<file path="src/rtl/acl_spi_pkg.sv">
// rtl/acl_spi_pkg.sv - shared types and constants for the accelerometer SPI slot core
package acl_spi_pkg;

    typedef enum logic [1:0] {
        IDLE     = 2'd0,
        CPHA_DLY = 2'd1,
        P0       = 2'd2,
        P1       = 2'd3
    } spi_state_e;

    localparam logic [1:0] REG_STATUS = 2'd0;
    localparam logic [1:0] REG_SS     = 2'd1;
    localparam logic [1:0] REG_WR     = 2'd2;
    localparam logic [1:0] REG_CTRL   = 2'd3;

    localparam int CTRL_DVSR_LSB = 0;
    localparam int CTRL_DVSR_MSB = 15;
    localparam int CTRL_CPOL_BIT = 16;
    localparam int CTRL_CPHA_BIT = 17;

    // SCLK level held while in a given state; IDLE and CPHA_DLY sit at the idle polarity.
    function automatic logic sclk_level(spi_state_e st, logic cpol, logic cpha);
        logic p_clk;
        p_clk = ((st == P1) && !cpha) || ((st == P0) && cpha);
        return p_clk ^ cpol;
    endfunction

endpackage

</file>
<file path="src/rtl/spi_engine.sv">
// rtl/spi_engine.sv - byte-wide full-duplex SPI master FSM, divider and shifters
module spi_engine
    import acl_spi_pkg::*;
(
    input  logic        clk,
    input  logic        reset_n,
    input  logic        start_i,
    input  logic [7:0]  din_i,
    input  logic [15:0] dvsr_i,
    input  logic        cpol_i,
    input  logic        cpha_i,
    input  logic        miso_i,
    output logic [7:0]  dout_o,
    output logic        ready_o,
    output logic        sclk_o,
    output logic        mosi_o
);

    spi_state_e  state_q;
    logic [15:0] cnt_q;
    logic [2:0]  bit_q;
    logic [7:0]  tx_q;
    logic [7:0]  rx_q;
    logic [7:0]  dout_q;
    logic        ready_q;
    logic        sclk_q;
    logic [15:0] dvsr_w_q;
    logic        cpol_w_q;
    logic        cpha_w_q;
    logic        last;

    assign last = (cnt_q == dvsr_w_q);

    always_ff @(posedge clk or negedge reset_n) begin
        if (!reset_n) begin
            state_q  <= IDLE;
            cnt_q    <= '0;
            bit_q    <= '0;
            tx_q     <= '0;
            rx_q     <= '0;
            dout_q   <= '0;
            ready_q  <= 1'b1;
            sclk_q   <= 1'b0;
            dvsr_w_q <= '0;
            cpol_w_q <= 1'b0;
            cpha_w_q <= 1'b0;
        end else if (state_q == IDLE) begin
            sclk_q <= cpol_i;
            if (start_i) begin
                // Working copies keep a mid-transfer ctrl write from disturbing this byte.
                dvsr_w_q <= dvsr_i;
                cpol_w_q <= cpol_i;
                cpha_w_q <= cpha_i;
                tx_q     <= din_i;
                bit_q    <= '0;
                cnt_q    <= '0;
                ready_q  <= 1'b0;
                state_q  <= cpha_i ? CPHA_DLY : P0;
            end
        end else if (!last) begin
            cnt_q <= cnt_q + 16'd1;
        end else begin
            cnt_q <= '0;
            if (state_q == CPHA_DLY) begin
                state_q <= P0;
                sclk_q  <= sclk_level(P0, cpol_w_q, cpha_w_q);
            end else if (state_q == P0) begin
                rx_q    <= {rx_q[6:0], miso_i};
                state_q <= P1;
                sclk_q  <= sclk_level(P1, cpol_w_q, cpha_w_q);
            end else begin
                tx_q <= {tx_q[6:0], 1'b0};
                if (bit_q == 3'd7) begin
                    state_q <= IDLE;
                    ready_q <= 1'b1;
                    dout_q  <= rx_q;
                    sclk_q  <= cpol_w_q;
                end else begin
                    bit_q   <= bit_q + 3'd1;
                    state_q <= P0;
                    sclk_q  <= sclk_level(P0, cpol_w_q, cpha_w_q);
                end
            end
        end
    end

    assign dout_o  = dout_q;
    assign ready_o = ready_q;
    assign sclk_o  = sclk_q;
    assign mosi_o  = tx_q[7];

endmodule

</file>
<file path="src/rtl/acl_spi_core.sv">
// rtl/acl_spi_core.sv - MMIO slot wrapper: register decode, slave selects, ctrl and status
module acl_spi_core
    import acl_spi_pkg::*;
#(
    parameter int          N_SS     = 1,
    parameter logic [15:0] DVSR_RST = 16'd49
) (
    input  logic            clk,
    input  logic            reset_n,
    input  logic            cs,
    input  logic            read,
    input  logic            write,
    input  logic [4:0]      addr,
    input  logic [31:0]     wr_data,
    output logic [31:0]     rd_data,
    output logic            spi_sclk,
    output logic            spi_mosi,
    input  logic            spi_miso,
    output logic [N_SS-1:0] spi_ss_n
);

    logic [N_SS-1:0] ss_n_q;
    logic [15:0]     dvsr_q;
    logic            cpol_q;
    logic            cpha_q;
    logic            wr_en;
    logic            start;
    logic            ready;
    logic [7:0]      rx_byte;
    logic            unused_ok;

    assign wr_en = cs & write;
    assign start = wr_en && (addr[1:0] == REG_WR);

    // Reads have no side effects and only addr[1:0] is decoded.
    assign unused_ok = &{1'b0, read, addr[4:2], wr_data[31:18]};

    always_ff @(posedge clk or negedge reset_n) begin
        if (!reset_n) begin
            ss_n_q <= '1;
            dvsr_q <= DVSR_RST;
            cpol_q <= 1'b0;
            cpha_q <= 1'b0;
        end else if (wr_en) begin
            if (addr[1:0] == REG_SS) begin
                ss_n_q <= wr_data[N_SS-1:0];
            end
            if (addr[1:0] == REG_CTRL) begin
                dvsr_q <= wr_data[CTRL_DVSR_MSB:CTRL_DVSR_LSB];
                cpol_q <= wr_data[CTRL_CPOL_BIT];
                cpha_q <= wr_data[CTRL_CPHA_BIT];
            end
        end
    end

    spi_engine u_engine (
        .clk     (clk),
        .reset_n (reset_n),
        .start_i (start),
        .din_i   (wr_data[7:0]),
        .dvsr_i  (dvsr_q),
        .cpol_i  (cpol_q),
        .cpha_i  (cpha_q),
        .miso_i  (spi_miso),
        .dout_o  (rx_byte),
        .ready_o (ready),
        .sclk_o  (spi_sclk),
        .mosi_o  (spi_mosi)
    );

    assign rd_data  = {23'b0, ready, rx_byte};
    assign spi_ss_n = ss_n_q;

endmodule

</file>
<file path="config.mk">
export PLATFORM = asap7
export DESIGN_NAME = acl_spi_core
export DESIGN_NICKNAME = d
export VERILOG_FILES = /design/src/rtl/acl_spi_pkg.sv /design/src/rtl/spi_engine.sv /design/src/rtl/acl_spi_core.sv
export SDC_FILE = /design/constraint.sdc
export NUM_CORES = 1
export LEC_CHECK = 0
export ABC_AREA = 1
export BUFFER_PORTS_ARGS = -buffer_cell BUFx2_ASAP7_75t_R
export CORE_MARGIN = 1
export CORE_UTILIZATION = 50
export CORNER = TC
export DETAILED_ROUTE_END_ITERATION = 8
export GPL_ROUTABILITY_DRIVEN = 0
export PLACE_DENSITY = 0.69
export SLEW_MARGIN = 10
export SYNTH_ARGS = -nofsm -noshare
export SYNTH_HDL_FRONTEND = slang
export SYNTH_HIERARCHICAL = 1
export SYNTH_MINIMUM_KEEP_SIZE = 0
export SYNTH_SLANG_ARGS = --single-unit
</file>
<file path="constraint.sdc">
# times in ps, capacitances in fF
create_clock -name clk -period 450 [get_ports clk]
set_input_delay 0 -clock clk [delete_from_list [all_inputs] [get_ports clk]]
set_output_delay 0 -clock clk [all_outputs]
set_load 2 [all_outputs]
</file>
## Word-level counts from Yosys, hierarchy flattened

Index checks and enable logic that the tools add are counted.

| operators by class | value |
|---|---|
| add/sub/neg operators | 2 |
| equal/unequal tests | 11 |
| mux-type cells | 32 |
| bitwise gates (word level) | 6 |
| reductions and logical operators | 14 |

Operators by type and width:

| kind | count |
|---|---|
| 16-bit 2-to-1 mux | 3 |
| 8-bit 2-to-1 mux | 5 |
| 3-bit 2-to-1 mux | 6 |
| 16-bit by 1-bit adder with 16-bit output (second input constant) | 1 |
| 16-bit equality test | 1 |
| 5-bit AND reduction | 3 |
| 2-bit 2-to-1 mux | 7 |
| 1-bit 2-to-1 mux | 11 |
| 2-bit AND reduction | 4 |
| 4-bit AND reduction | 2 |
| 2-bit equality test (second input constant) | 3 |
| 2-bit by 1-bit != test with 1-bit output (second input constant) | 3 |
| 2-bit by 1-bit equality test with 1-bit output (second input constant) | 2 |
| 2-bit nonzero test | 2 |
| 3-bit by 1-bit adder with 3-bit output (second input constant) | 1 |
| 3-bit equality test (second input constant) | 1 |
| 1-bit inverter | 3 |
| 2-bit logical NOT | 1 |
| 2-bit != test (second input constant) | 1 |
| 1-bit XOR | 2 |
| 1-bit bitwise AND | 1 |
| 1-bit logical AND | 1 |
| 1-bit logical NOT | 1 |

| word-level totals | value |
|---|---|
| bits in registers | 84 |
| input port bits | 43 |
| word-level logic and storage cells | 80 |

## Longest topological paths before layout

Gate-level depths: netlist (run 1).

| logic depth | value |
|---|---|
| word-level depth | 6 |
| gate-level depth with buffers | 10 |
| mapped depth without buffers | 8 |

## Hierarchy

The synthesis (run 1) kept the hierarchy.

By module, submodules not included:

| module | times used | cells each | area each (µm²) |
|---|---|---|---|
| spi_engine | 1 | 383 | 56.760 |
| acl_spi_core | 1 | 135 | 16.840 |

## Least setup slack after synthesis (run 1)

No wires, ideal clock.

| timing path | value |
|---|---|
| kind | register to register |
| from | register u_engine.cnt_q[11] |
| to | register u_engine.tx_q[4] |
| data arrival time | 280.4 ps |
| slack | 142.0 ps |
| cell stages (with the launch flop) | 10 |
| path buffers | 1 |
| clock period less this slack | 308.0 ps |
| cell sequence | DFFASRHQNx1 XOR2x1 NOR2x1 NAND2x1 NOR2x1 NAND2x2 OAI21x1 BUFx12f NAND2x2 OAI21x1 |

| between the ends | value |
|---|---|
| cells in the longest elaborated chain, start to end | 3 |

RTL lines:

| element | line | RTL |
|---|---|---|
| start: declaration | spi_engine.sv:20 | `logic [15:0] cnt_q;` |
| start signal: assignment | spi_engine.sv:61 | `cnt_q <= cnt_q + 16'd1;` |
| 16-bit equality test | spi_engine.sv:32 | `assign last = (cnt_q == dvsr_w_q);` |
| 2-bit nonzero test (no line) | - |  |
| 4-bit AND reduction (no line) | - |  |
| end signal: assignment | spi_engine.sv:54 | `tx_q <= din_i;` |
| end signal: assignment | spi_engine.sv:72 | `tx_q <= {tx_q[6:0], 1'b0};` |
| end: declaration | spi_engine.sv:22 | `logic [7:0] tx_q;` |

Every way passes these cells.
A chain may end at the register's enable or synchronous reset.

## Worst setup path after layout (run 1)

| timing path | value |
|---|---|
| from | register u_engine.cnt_q[7] |
| to | register u_engine.rx_q[0] |

| between the ends | value |
|---|---|
| cells in the longest elaborated chain, start to end | 2 |

RTL lines:

| element | line | RTL |
|---|---|---|
| 16-bit equality test | spi_engine.sv:32 |  |
| 4-bit AND reduction (no line) | - |  |
| end signal: assignment | spi_engine.sv:68 | `rx_q <= {rx_q[6:0], miso_i};` |
| end: declaration | spi_engine.sv:23 | `logic [7:0] rx_q;` |

Every way passes these cells.

==> results.yml, run 1 <==
critical_path:
  cp_top_family: "simple AND/OR/NAND/NOR gates"
  r2r-start: "u_engine/cnt_q[7]$_DFFE_PN0P_"
  worstPathArrival_ps: 410
  setup.worst_path.end_class: "register"
  start_kind: "register"
  crit_buf_inv: 1
  cp_max_fo: 18
  crit_start: "u_engine/cnt_q[7]$_DFFE_PN0P_"
  worstSetupPathType: "reg2reg"
  cpMostUsedCell: "NOR2x1"
  slowest_stage: "DFFASRHQNx1"
  worstReg2RegEnd: "u_engine/rx_q[0]$_DFFE_PN0P_"
  rrSetupSlack_ps: 90
  worst_path_largest_cell_delay_ps: 93
  critPathRequiredTime_ps: 500
  crit_cells: 9
  rr_worst_depth: 9
  endpoint: "u_engine/rx_q[0]$_DFFE_PN0P_"
  path_cells: "XOR2x1 > NOR2x1 > NAND2x1 > NOR2x2 > NAND2x2 > NOR2x1 > NOR2x1 > AO21x1 > BUFx2"
finish:
  area_growth_pct: 19.3
  drive_gt1_share_pct: 27.0
  final_nets: 760
  layout_common_cells: "BUFx2, DFFASRHQNx1, TIEHIx1, INVx1, OAI21x1"
  n_antenna_cell: 0
  postLayoutCellArea_um2: 87.8
  final_common_cell: "BUFx2"
timing:
  min_period_ps: 360
  period_share_pct: 80.0
  tightest_slew_ps: 151
  setup_tns_ps: 0
  maxSlewHeadroom_pct: 52.7
  finalClockSkew_ps: 4.51
  fmax_mhz: 2780
  setup_viol: 0
  slew_violations: 0
  finalHoldViolCount: 0
  rsz0062_at_grt: "no"
pwr:
  combPwrFrac_pct: 18.2
  seq_power_share_pct: 44.5
  switchingPower_mw: 0.127
  power_density_nw_per_um2: 4410
  power.internal_mw: 0.260
  ir_worst_vdd_mv: 1.38
  p_clk_share_pct: 37.3
  switching_share_pct: 32.9
  p_leak_nw: 68.8
synthesis:
  synthCells: 518
  synth_seq_cells: 84
  synth_cell_types: 30
  yosysWarnings: 33
  yosysSeqAreaShare_pct: 43.3
  synth_area_um2: 73.6
  synthArstFlopShare_pct: 100
  ys.flop_type: "DFFASRHQNx1"
  avgSynthCellArea_um2: 0.142
drt:
  wl_m4_um: 104
  wl_m3_um: 668
  final_antenna_net_count: 0
  drt_wl_total_um: 1270
  drtIter0Drc: 84
  vias_per_cell: 5.91
  drt_pass1_iterations: 3
  wl_per_cell_um: 1.57
  wl_m2_um: 457
  drc: 0
  dr_total_vias: 4784
clocking:
  cts.htree.levels: 3
  cts_tree: "built"
  path_clk_slew_ps: 27
  postCtsSetupBuffers: 0
  clock_sinks: 84
  cts_root_buf: "BUFx4"
  cts_resized: 0
  clk_latency_ps: 66
  numCtsBuffers: 9
  cts_buffer_depth: 2
floorplanning:
  coreArea_um2: 144
  ios: 78
  dieHeight_um: 14.1
  die_w_um: 14.1
  design.die.area_um2: 200
  rows: 44
  initial_core_util_pct: 51.2
outcome:
  status: "complete, no violations"
grt:
  grt_pass1_vias: 4734
  grt_pass1_wl_um: 2130
  grt_max_degree: 38
  overflow: 0
  grtUsageTotal_pct: 8.38
placed_design:
  dp_hpwl_um: 864
  place_area_um2: 79.4
  io_buffer_count: 36
job:
  cap_violations: 0
hold_path:
  hold_class: "in2reg"
## tightest hold or removal path: stages
cell     delay [ps]
BUFx2            15
BUFx2            18
AND3x1           16
AO21x1           18
NAND2x1          13
OAI21x1           8
## cell families after synthesis
| family | Yosys count | share of synthesized area [%] |
|---|---|---|
| AND/OR/NAND/NOR | 148 | 19.1 |
| AO/OA/AOI/OAI | 121 | 17.9 |
| buffers and inverters | 121 | 10.4 |
| flip-flops | 84 | 43.3 |
| XOR/XNOR | 41 | 9.13 |
| other | 3 | 0.178 |
## worst min path at each step
stage / startpoint / to / slack [ps] / depth (start not counted)
after floorplan: reset_n / dvsr_q[0]$_DFFE_PN1P_ / -27 / 0
after global placement: wr_data[15] / dvsr_q[15]$_DFFE_PN0P_ / 22 / 3
after detailed placement: wr_data[8] / dvsr_q[8]$_DFFE_PN0P_ / 22 / 3
after CTS: write / spi_ss_n$_DFFE_PN1P_ / 3 / 6
after global routing: wr_data[1] / u_engine/tx_q[1]$_DFFE_PN0P_ / 3 / 6
final: wr_data[1] / u_engine/tx_q[1]$_DFFE_PN0P_ / 5 / 6
## state kept, by name (all words and copies together) (netlist names), 2 cells and up
| signal | flops |
|---|---|
| dvsr_q | 16 |
| u_engine/cnt_q | 16 |
| u_engine/dvsr_w_q | 16 |
| u_engine/dout_o | 8 |
| u_engine/rx_q | 8 |
| u_engine/tx_q | 8 |
| u_engine/bit_q | 3 |
| u_engine/state_q | 2 |
## through the flow
step / setup slack [ps] / cells / total power, mW / utilization, % / hold WS, ps
5_1_grt: 80.2 / 810 / 0.400 / 61.1 / 3.09
2_1_floorplan: 142 / 622 / 0.218 / - / -26.7
6_report: 90.1 / 810 / 0.387 / 61.1 / 5.33
4_1_cts: 90.7 / 810 / 0.388 / 61.1 / 3.08
3_3_place_gp: 109 / 704 / 0.226 / 55.2 / 21.7
3_5_place_dp: 103 / 704 / 0.226 / 55.2 / 22.2
## metal layers
metal,share of wire (%),track usage [%],vias to the layer above
M1,-,-,1883
M2,36,17.4,2669
M3,53,18.0,196
M4,8.2,2.69,36
M5,3.0,2.79,0
M6,0,0,0
M7,0,0,-
## power groups by stage
stage,sequential [mW],clock (mW),combinational (mW)
after floorplan,0.177,0,0.0403
after CTS,0.172,0.147,0.0690
final,0.172,0.144,0.0702
after global placement,0.177,0,0.0483
after global routing,0.173,0.153,0.0746
after detailed placement,0.178,0,0.0489
## cell usage after synthesis (3+ instances only)
cell type / instances / share of area [%]
OAI22x1: 9 / 1.8
NAND2x2: 5 / 0.99
OR3x1: 14 / 1.7
AND3x1: 7 / 0.83
AO21x1: 41 / 4.9
OAI21x1: 61 / 9.7
NAND3x1: 8 / 1.7
XNOR2x2: 17 / 3.7
BUFx2: 36 / 3.6
BUFx6f: 5 / 0.99
NAND2x1: 48 / 5.7
XOR2x1: 10 / 2.4
BUFx3: 4 / 0.48
XOR2x2: 14 / 3.1
NOR2x1: 56 / 6.7
INVx1: 73 / 4.3
DFFASRHQNx1: 84 / 43
OA21x2: 4 / 0.55
AND2x2: 5 / 0.59
BUFx12f: 3 / 1.1
## cell type report
cell class                      instances  area (um2)
Clock inverter                          5       0.510
Tie cell                              107        4.68
Inverter                               73        3.19
Multi-Input combinational cell        310        33.9
Timing Repair Buffer                  132        9.71
Sequential cell                        84        31.8
Clock buffer                           11        1.33
Tap cell                               88        2.57
Fill cell                             793        55.9
## what timing repair did
action                                 in CTS  in global routing
endpoints found under the hold margin      61                  0
hold buffers                               90                  0
setup endpoints to repair                   0                  0
Note: power is estimated with default switching activity, not from simulation.
==> inputs of run 2 (changes only) <==
--- a/config.mk
+++ b/config.mk
@@ -5,14 +5,14 @@
 export SDC_FILE = /design/constraint.sdc
 export NUM_CORES = 1
 export LEC_CHECK = 0
-export ABC_AREA = 1
+export ABC_AREA = 0
 export BUFFER_PORTS_ARGS = -buffer_cell BUFx2_ASAP7_75t_R
 export CORE_MARGIN = 1
 export CORE_UTILIZATION = 50
 export CORNER = TC
 export DETAILED_ROUTE_END_ITERATION = 8
 export GPL_ROUTABILITY_DRIVEN = 0
-export PLACE_DENSITY = 0.69
+export PLACE_DENSITY = 0.7
 export SLEW_MARGIN = 10
 export SYNTH_ARGS = -nofsm -noshare
 export SYNTH_HDL_FRONTEND = slang
==> constraint.sdc (replaced) <==
# times in ps, capacitances in fF
create_clock -name clk -period 340 [get_ports clk]
set_input_delay 0 -clock clk [delete_from_list [all_inputs] [get_ports clk]]
set_output_delay 0 -clock clk [all_outputs]
set_load 2 [all_outputs]
==> run 2 against run 1 <==
Register-to-register slack got worse by 86 ps. Cell count shrank 4.0%. Flip-flop and latch count did not move. Synthesized area fell by 9.2%. Critical path type unchanged. Maximum frequency up 7.2%. Sequential share of layout area grew 2.1 points. Clock power is 16% higher.
==> results.yml, run 2 <==
finish:
  reg_top3: "dvsr_q x16, u_engine/cnt_q x16, u_engine/dvsr_w_q x16"
  stdcell_count: 778
  area_growth_pct: 24.0
  layout_common_cells: "BUFx2, DFFASRHQNx1, TIEHIx1, INVx1, AO21x1"
  multi_input_area_um2: 27.7
  drive_gt1_share_pct: 32.4
  fillers: 686
  final_util_pct: 63.6
  final_common_cell: "BUFx2"
  postLayoutCellArea_um2: 82.9
  final_nets: 733
  seq_area_um2: 31.8
  n_antenna_cell: 0
grt:
  grt_pass1_wl_um: 2150
  grt_pass1_vias: 4687
  overflow: 0
  grt_max_degree: 37
  grtUsageTotal_pct: 9.14
timing:
  min_period_ps: 336
  period_share_pct: 98.8
  finalHoldViolCount: 0
  rsz0062_at_grt: "yes"
  setup_slack_ps: 4.20
  slew_violations: 0
  maxSlewHeadroom_pct: 60.8
  fmax_mhz: 2980
  setup_viol: 0
  whs_ps: 3.55
  finalClockSkew_ps: 4.84
  tightest_slew_ps: 125
synthesis:
  avgSynthCellArea_um2: 0.140
  netlist_top_cells_area: "DFFASRHQNx1, AO21x1, NOR2x1"
  synth_area_leader_cell: "DFFASRHQNx1"
  yosysSeqAreaShare_pct: 47.6
  synth_area_um2: 66.9
  synth_common_cells: "DFFASRHQNx1, INVx1, AO21x1"
  synth_top_cell_area_share_pct: 47.6
  synth.most_common_cell: "DFFASRHQNx1"
  synthArstFlopShare_pct: 100
  ys.flop_type: "DFFASRHQNx1"
  synth_cell_types: 30
  synthCells: 477
  yosysWarnings: 33
  synth_seq_cells: 84
critical_path:
  start_kind: "register"
  critPathRequiredTime_ps: 387
  worstPathArrival_ps: 383
  setup.worst_path.end_class: "register"
  worstSetupPathType: "reg2reg"
  cp_max_fo: 5
drt:
  final_antenna_net_count: 0
  drt_pass1_iterations: 3
  vias_per_cell: 6.35
  wl_per_cell_um: 1.71
  drtIter0Drc: 195
  drt_wl_total_um: 1330
  dr_total_vias: 4943
  drc: 0
clocking:
  cts_tree: "built"
  cts_buffer_depth: 2
  cts.htree.levels: 3
  path_clk_slew_ps: 26
  cts_root_buf: "BUFx4"
  numCtsBuffers: 9
  clk_latency_ps: 65
  clock_sinks: 84
floorplanning:
  die_w_um: 13.6
  dieHeight_um: 13.6
  ios: 78
  design.die.area_um2: 184
  initial_core_util_pct: 51.3
  coreArea_um2: 130
  rows: 42
outcome:
  status: "complete, no violations"
hold_path:
  hold_class: "in2reg"
placed_design:
  dp_hpwl_um: 889
  io_buffer_count: 36
  dp_cells: 682
  pre_cts_ws_ps: -8.37
  place_area_um2: 75.3
job:
  cap_violations: 0
pwr:
  power_density_nw_per_um2: 5820
  ir_worst_vdd_mv: 2.40
  p_leak_nw: 68.5
[run 2: cell count changes in the layout (fill, tap and decap cells not counted), moves of 21 or more]
| cell | before | now |
|---|---|---|
| OAI21x1 | 61 | 2 |
| NAND2x1 | 48 | 7 |
| BUFx3 | 6 | 39 |
| BUFx2 | 126 | 104 |
| AND4x1 | 1 | 22 |
[run 2: stage by stage]
stage / power, mW / setup TNS (ps)
after floorplan: 0.284 / -81.1
after global placement: 0.296 / -10.4
after detailed placement: 0.297 / -54.7
after CTS: 0.481 / 0
after global routing: 0.499 / -1.26
final: 0.482 / 0
[run 2: cell type report]
class                   instances  area share [%]
well taps                      84            2.95
multi-input cells             272            33.4
tie cells                     107            5.64
repair buffers                148            14.2
clock inverters                 4           0.369
clock buffers                  11            1.41
inverters                      68            3.59
flip-flops and latches         84            38.4
[run 2: routing by layer]
metal  routed length, um  GRT usage (%)
M5                    32           2.53
M4                   137           3.32
M7                     0              0
M3                   658           17.8
M6                     0              0
M2                   498           21.4
[run 2: cell families after synthesis]
group,Yosys count,synth area share [%]
other cells,3,0.196
compound gates,122,18.9
flops,84,47.6
xor+xnor,17,4.08
buf+inv,118,10.8
simple gates,133,18.4
[run 2: power by group]
| part | leakage, nW | switching [mW] | internal (mW) |
|---|---|---|---|
| Sequential | 14.0 | 0.0102 | 0.221 |
| Clock | 1.71 | 0.101 | 0.0654 |
| Combinational | 52.9 | 0.0416 | 0.0434 |
[run 2: worst paths after layout]
path / start / to / slack (ps) / cells past startpoint
min in group asynchronous: reset_n / dvsr_q[15]$_DFFE_PN0P_ / 5 / 5
hold reg to reg: u_engine/sclk_o$_DFFE_PN0P_ / u_engine/sclk_o$_DFFE_PN0P_ / 56 / 1
setup reg to reg: u_engine/cnt_q[12]$_DFFE_PN0P_ / u_engine/dout_o[5]$_DFFE_PN0P_ / 4 / 7
hold / removal: wr_data[10] / dvsr_q[10]$_DFFE_PN0P_ / 4 / 5
max in group asynchronous: reset_n / u_engine/rx_q[7]$_DFFE_PN0P_ / 276 / 5
setup / recovery: u_engine/cnt_q[12]$_DFFE_PN0P_ / u_engine/dout_o[5]$_DFFE_PN0P_ / 4 / 7
[run 2: what timing repair did]
| action | CTS | global route |
|---|---|---|
| gates cloned | 0 | 1 |
| setup endpoints to repair | 8 | 8 |
| hold endpoints to repair | 60 | 1 |
| pin swaps | 0 | 0 |
| hold buffers | 66 | 1 |
| setup buffers | 2 | 11 |
| resized for setup | 0 | 2 |
[run 2: worst max-delay path, stage by stage (launching register included)]
cell	delay, ps
DFFASRHQNx1	70
XOR2x2	32
OR4x1	37
OR5x1	47
OR2x2	33
OR5x1	55
BUFx3	28
AOI21x1	13
==> inputs of run 3 (changes only) <==
--- a/config.mk
+++ b/config.mk
@@ -7,6 +7,7 @@
 export LEC_CHECK = 0
 export ABC_AREA = 0
 export BUFFER_PORTS_ARGS = -buffer_cell BUFx2_ASAP7_75t_R
+export CORE_ASPECT_RATIO = 1.25
 export CORE_MARGIN = 1
 export CORE_UTILIZATION = 50
 export CORNER = TC
==> run 3 against run 2 <==
Non-clock buffer count decreased by 9. Clock skew about the same. Flip-flop and latch count unchanged. Count of clock-buffer cells in the layout unchanged. Maximum frequency decreased by 0.93%. Worst hold slack got worse by 1.3 ps. Sequential power about the same.
==> results.yml, run 3 (synthesized netlist as in run 2, its figures left out) <==
critical_path:
  start_kind: "register"
  rrSetupSlack_ps: 1
  worstPathArrival_ps: 384
  cpMostUsedCell: "OR5x1"
  rr_worst_depth: 7
  slowest_stage: "DFFASRHQNx1"
  crit_buf_inv: 1
  critPathRequiredTime_ps: 385
  path_cells: "XOR2x2 > OR4x1 > OR5x1 > OR2x2 > OR5x1 > BUFx6f > AOI21x1"
  cp_top_family: "simple AND/OR/NAND/NOR gates"
  r2r-start: "u_engine/cnt_q[14]$_DFFE_PN0P_"
  cp_max_fo: 8
  setup.worst_path.end_class: "register"
  worstSetupPathType: "reg2reg"
  worstReg2RegEnd: "u_engine/dout_o[5]$_DFFE_PN0P_"
  worst_path_largest_cell_delay_ps: 67
drt:
  drc: 0
  vias_per_cell: 6.21
  wl_per_cell_um: 1.62
  final_antenna_net_count: 0
  drtIter0Drc: 130
  drt_wl_total_um: 1260
  drt_pass1_iterations: 4
  dr_total_vias: 4842
finish:
  postLayoutCellArea_um2: 82.6
  drive_gt1_share_pct: 31.6
  seq_area_um2: 31.8
  final_nets: 724
  layout_common_cells: "BUFx2, DFFASRHQNx1, TIEHIx1, INVx1, AO21x1"
  n_antenna_cell: 0
  final_common_cell: "BUFx2"
  reg_top3: "dvsr_q x16, u_engine/cnt_q x16, u_engine/dvsr_w_q x16"
  fillers: 686
  area_growth_pct: 23.5
  multi_input_area_um2: 27.7
pwr:
  combPwrFrac_pct: 17.2
  switching_share_pct: 31.9
  ir_worst_vdd_mv: 2.26
  p_clk_share_pct: 35.5
  power.internal_mw: 0.332
  switchingPower_mw: 0.156
  p_leak_nw: 67.0
  power_density_nw_per_um2: 5900
  seq_power_share_pct: 47.4
timing:
  min_period_ps: 339
  maxSlewHeadroom_pct: 61.6
  slew_violations: 0
  period_share_pct: 99.7
  whs_ps: 2.24
  fmax_mhz: 2950
  setup_viol: 0
  finalClockSkew_ps: 4.82
  tightest_slew_ps: 123
  finalHoldViolCount: 0
  rsz0062_at_grt: "yes"
hold_path:
  hold_depth: 5
  hold_class: "in2reg"
  min_to: "dvsr_q[15]$_DFFE_PN0P_"
  worstHoldStart: "wr_data[15]"
grt:
  grtUsageTotal_pct: 8.58
  overflow: 0
  grt_pass1_wl_um: 2100
  grt_pass1_vias: 4718
  grt_max_degree: 45
clocking:
  cts_root_buf: "BUFx4"
  cts.htree.levels: 3
  cts_buffer_depth: 2
  clock_sinks: 84
  cts_tree: "built"
  path_clk_slew_ps: 28
  clk_latency_ps: 64
  numCtsBuffers: 9
floorplanning:
  ios: 78
  coreArea_um2: 131
  dieHeight_um: 14.9
  design.die.area_um2: 184
  rows: 47
  initial_core_util_pct: 51.1
  die_w_um: 12.3
placed_design:
  io_buffer_count: 36
  dp_hpwl_um: 870
  place_area_um2: 75.2
job:
  cap_violations: 0
outcome:
  status: "complete, no violations"
-- run 3: cell types whose count changed in the layout (fill, tap and decap cells not counted) --
cell / before / now
BUFx2: 104 / 103
INVx5: 0 / 1
INVx4: 1 / 0
BUFx3: 39 / 31
INVx6: 0 / 1
-- run 3: worst max-delay path by stage --
| stage | depth (start not counted) | start | to | slack (ps) |
|---|---|---|---|---|
| 6_report | 7 | u_engine/cnt_q[14]$_DFFE_PN0P_ | u_engine/dout_o[5]$_DFFE_PN0P_ | 1 |
| 5_1_grt | 7 | u_engine/dvsr_w_q[14]$_DFFE_PN0P_ | u_engine/dout_o[5]$_DFFE_PN0P_ | -6 |
| 4_1_cts | 7 | u_engine/dvsr_w_q[12]$_DFFE_PN0P_ | u_engine/dout_o[6]$_DFFE_PN0P_ | 0.2 |
| 3_5_place_dp | 7 | u_engine/cnt_q[12]$_DFFE_PN0P_ | u_engine/dout_o[3]$_DFFE_PN0P_ | -6 |
| 3_3_place_gp | 7 | u_engine/cnt_q[12]$_DFFE_PN0P_ | u_engine/dout_o[1]$_DFFE_PN0P_ | -0.5 |
| 2_1_floorplan | 8 | u_engine/cnt_q[11]$_DFFE_PN0P_ | u_engine/dout_o[0]$_DFFE_PN0P_ | -10 |
-- run 3: per-stage QoR --
stage	power [mW]	util [%]	TNS (ps)	cells	setup WS [ps]
floorplan	0.284	-	-81.1	581	-9.97
global placement	0.296	57.5	-1.92	688	-0.505
detailed placement	0.296	57.5	-41.2	688	-5.91
CTS	0.487	62.6	0	774	0.181
global route	0.502	63.1	-43.6	780	-6.22
finish	0.487	63.1	0	780	1.06
-- run 3: area by class of cell --
| cell class | count | share of cell area, % |
|---|---|---|
| tie cells | 107 | 5.67 |
| multi-input cells | 272 | 33.6 |
| repair buffers | 139 | 13.3 |
| inverters | 68 | 3.60 |
| flip-flops and latches | 84 | 38.6 |
| well taps | 94 | 3.32 |
| clock buffers | 11 | 1.41 |
| clock inverters | 5 | 0.530 |
-- run 3: worst reg2reg max path, delay by kind of cell (launching register included) --
family,cells,stage delay [ps]
AOI/OAI and AO/OA,1,13
xor gates and xnor gates,1,32
DFF,1,67
and+or+nand+nor,4,179
buffers and inverters,1,28
-- run 3: power by group through the flow --
stage	clock network (mW)	logic [mW]	registers, mW
6_report	0.173	0.0836	0.231
5_1_grt	0.182	0.0888	0.232
4_1_cts	0.174	0.0822	0.231
3_5_place_dp	0	0.0588	0.238
3_3_place_gp	0	0.0582	0.237
2_1_floorplan	0	0.0480	0.236
-- run 3: what timing repair did --
item,4_1_cts,5_1_grt
endpoints found under the hold margin,57,0
gates resized for setup,0,1
hold buffers,66,0
setup buffers,4,6
cloned,0,0
pin swaps,0,6
endpoints found under the setup margin,9,11
-- run 3: layer usage --
layer  GRT usage [%]  part of all wire, %  routed length [um]  vias to the layer above
M1                 -                    -                   -                     1877
M6                 0                    0                   0                        0
M2              19.0                   37                 464                     2655
M7                 0                    0                   0                        -
M5              2.76                  3.1                  39                        0
M4              2.30                  7.8                  98                       41
M3              17.9                   52                 662                      269
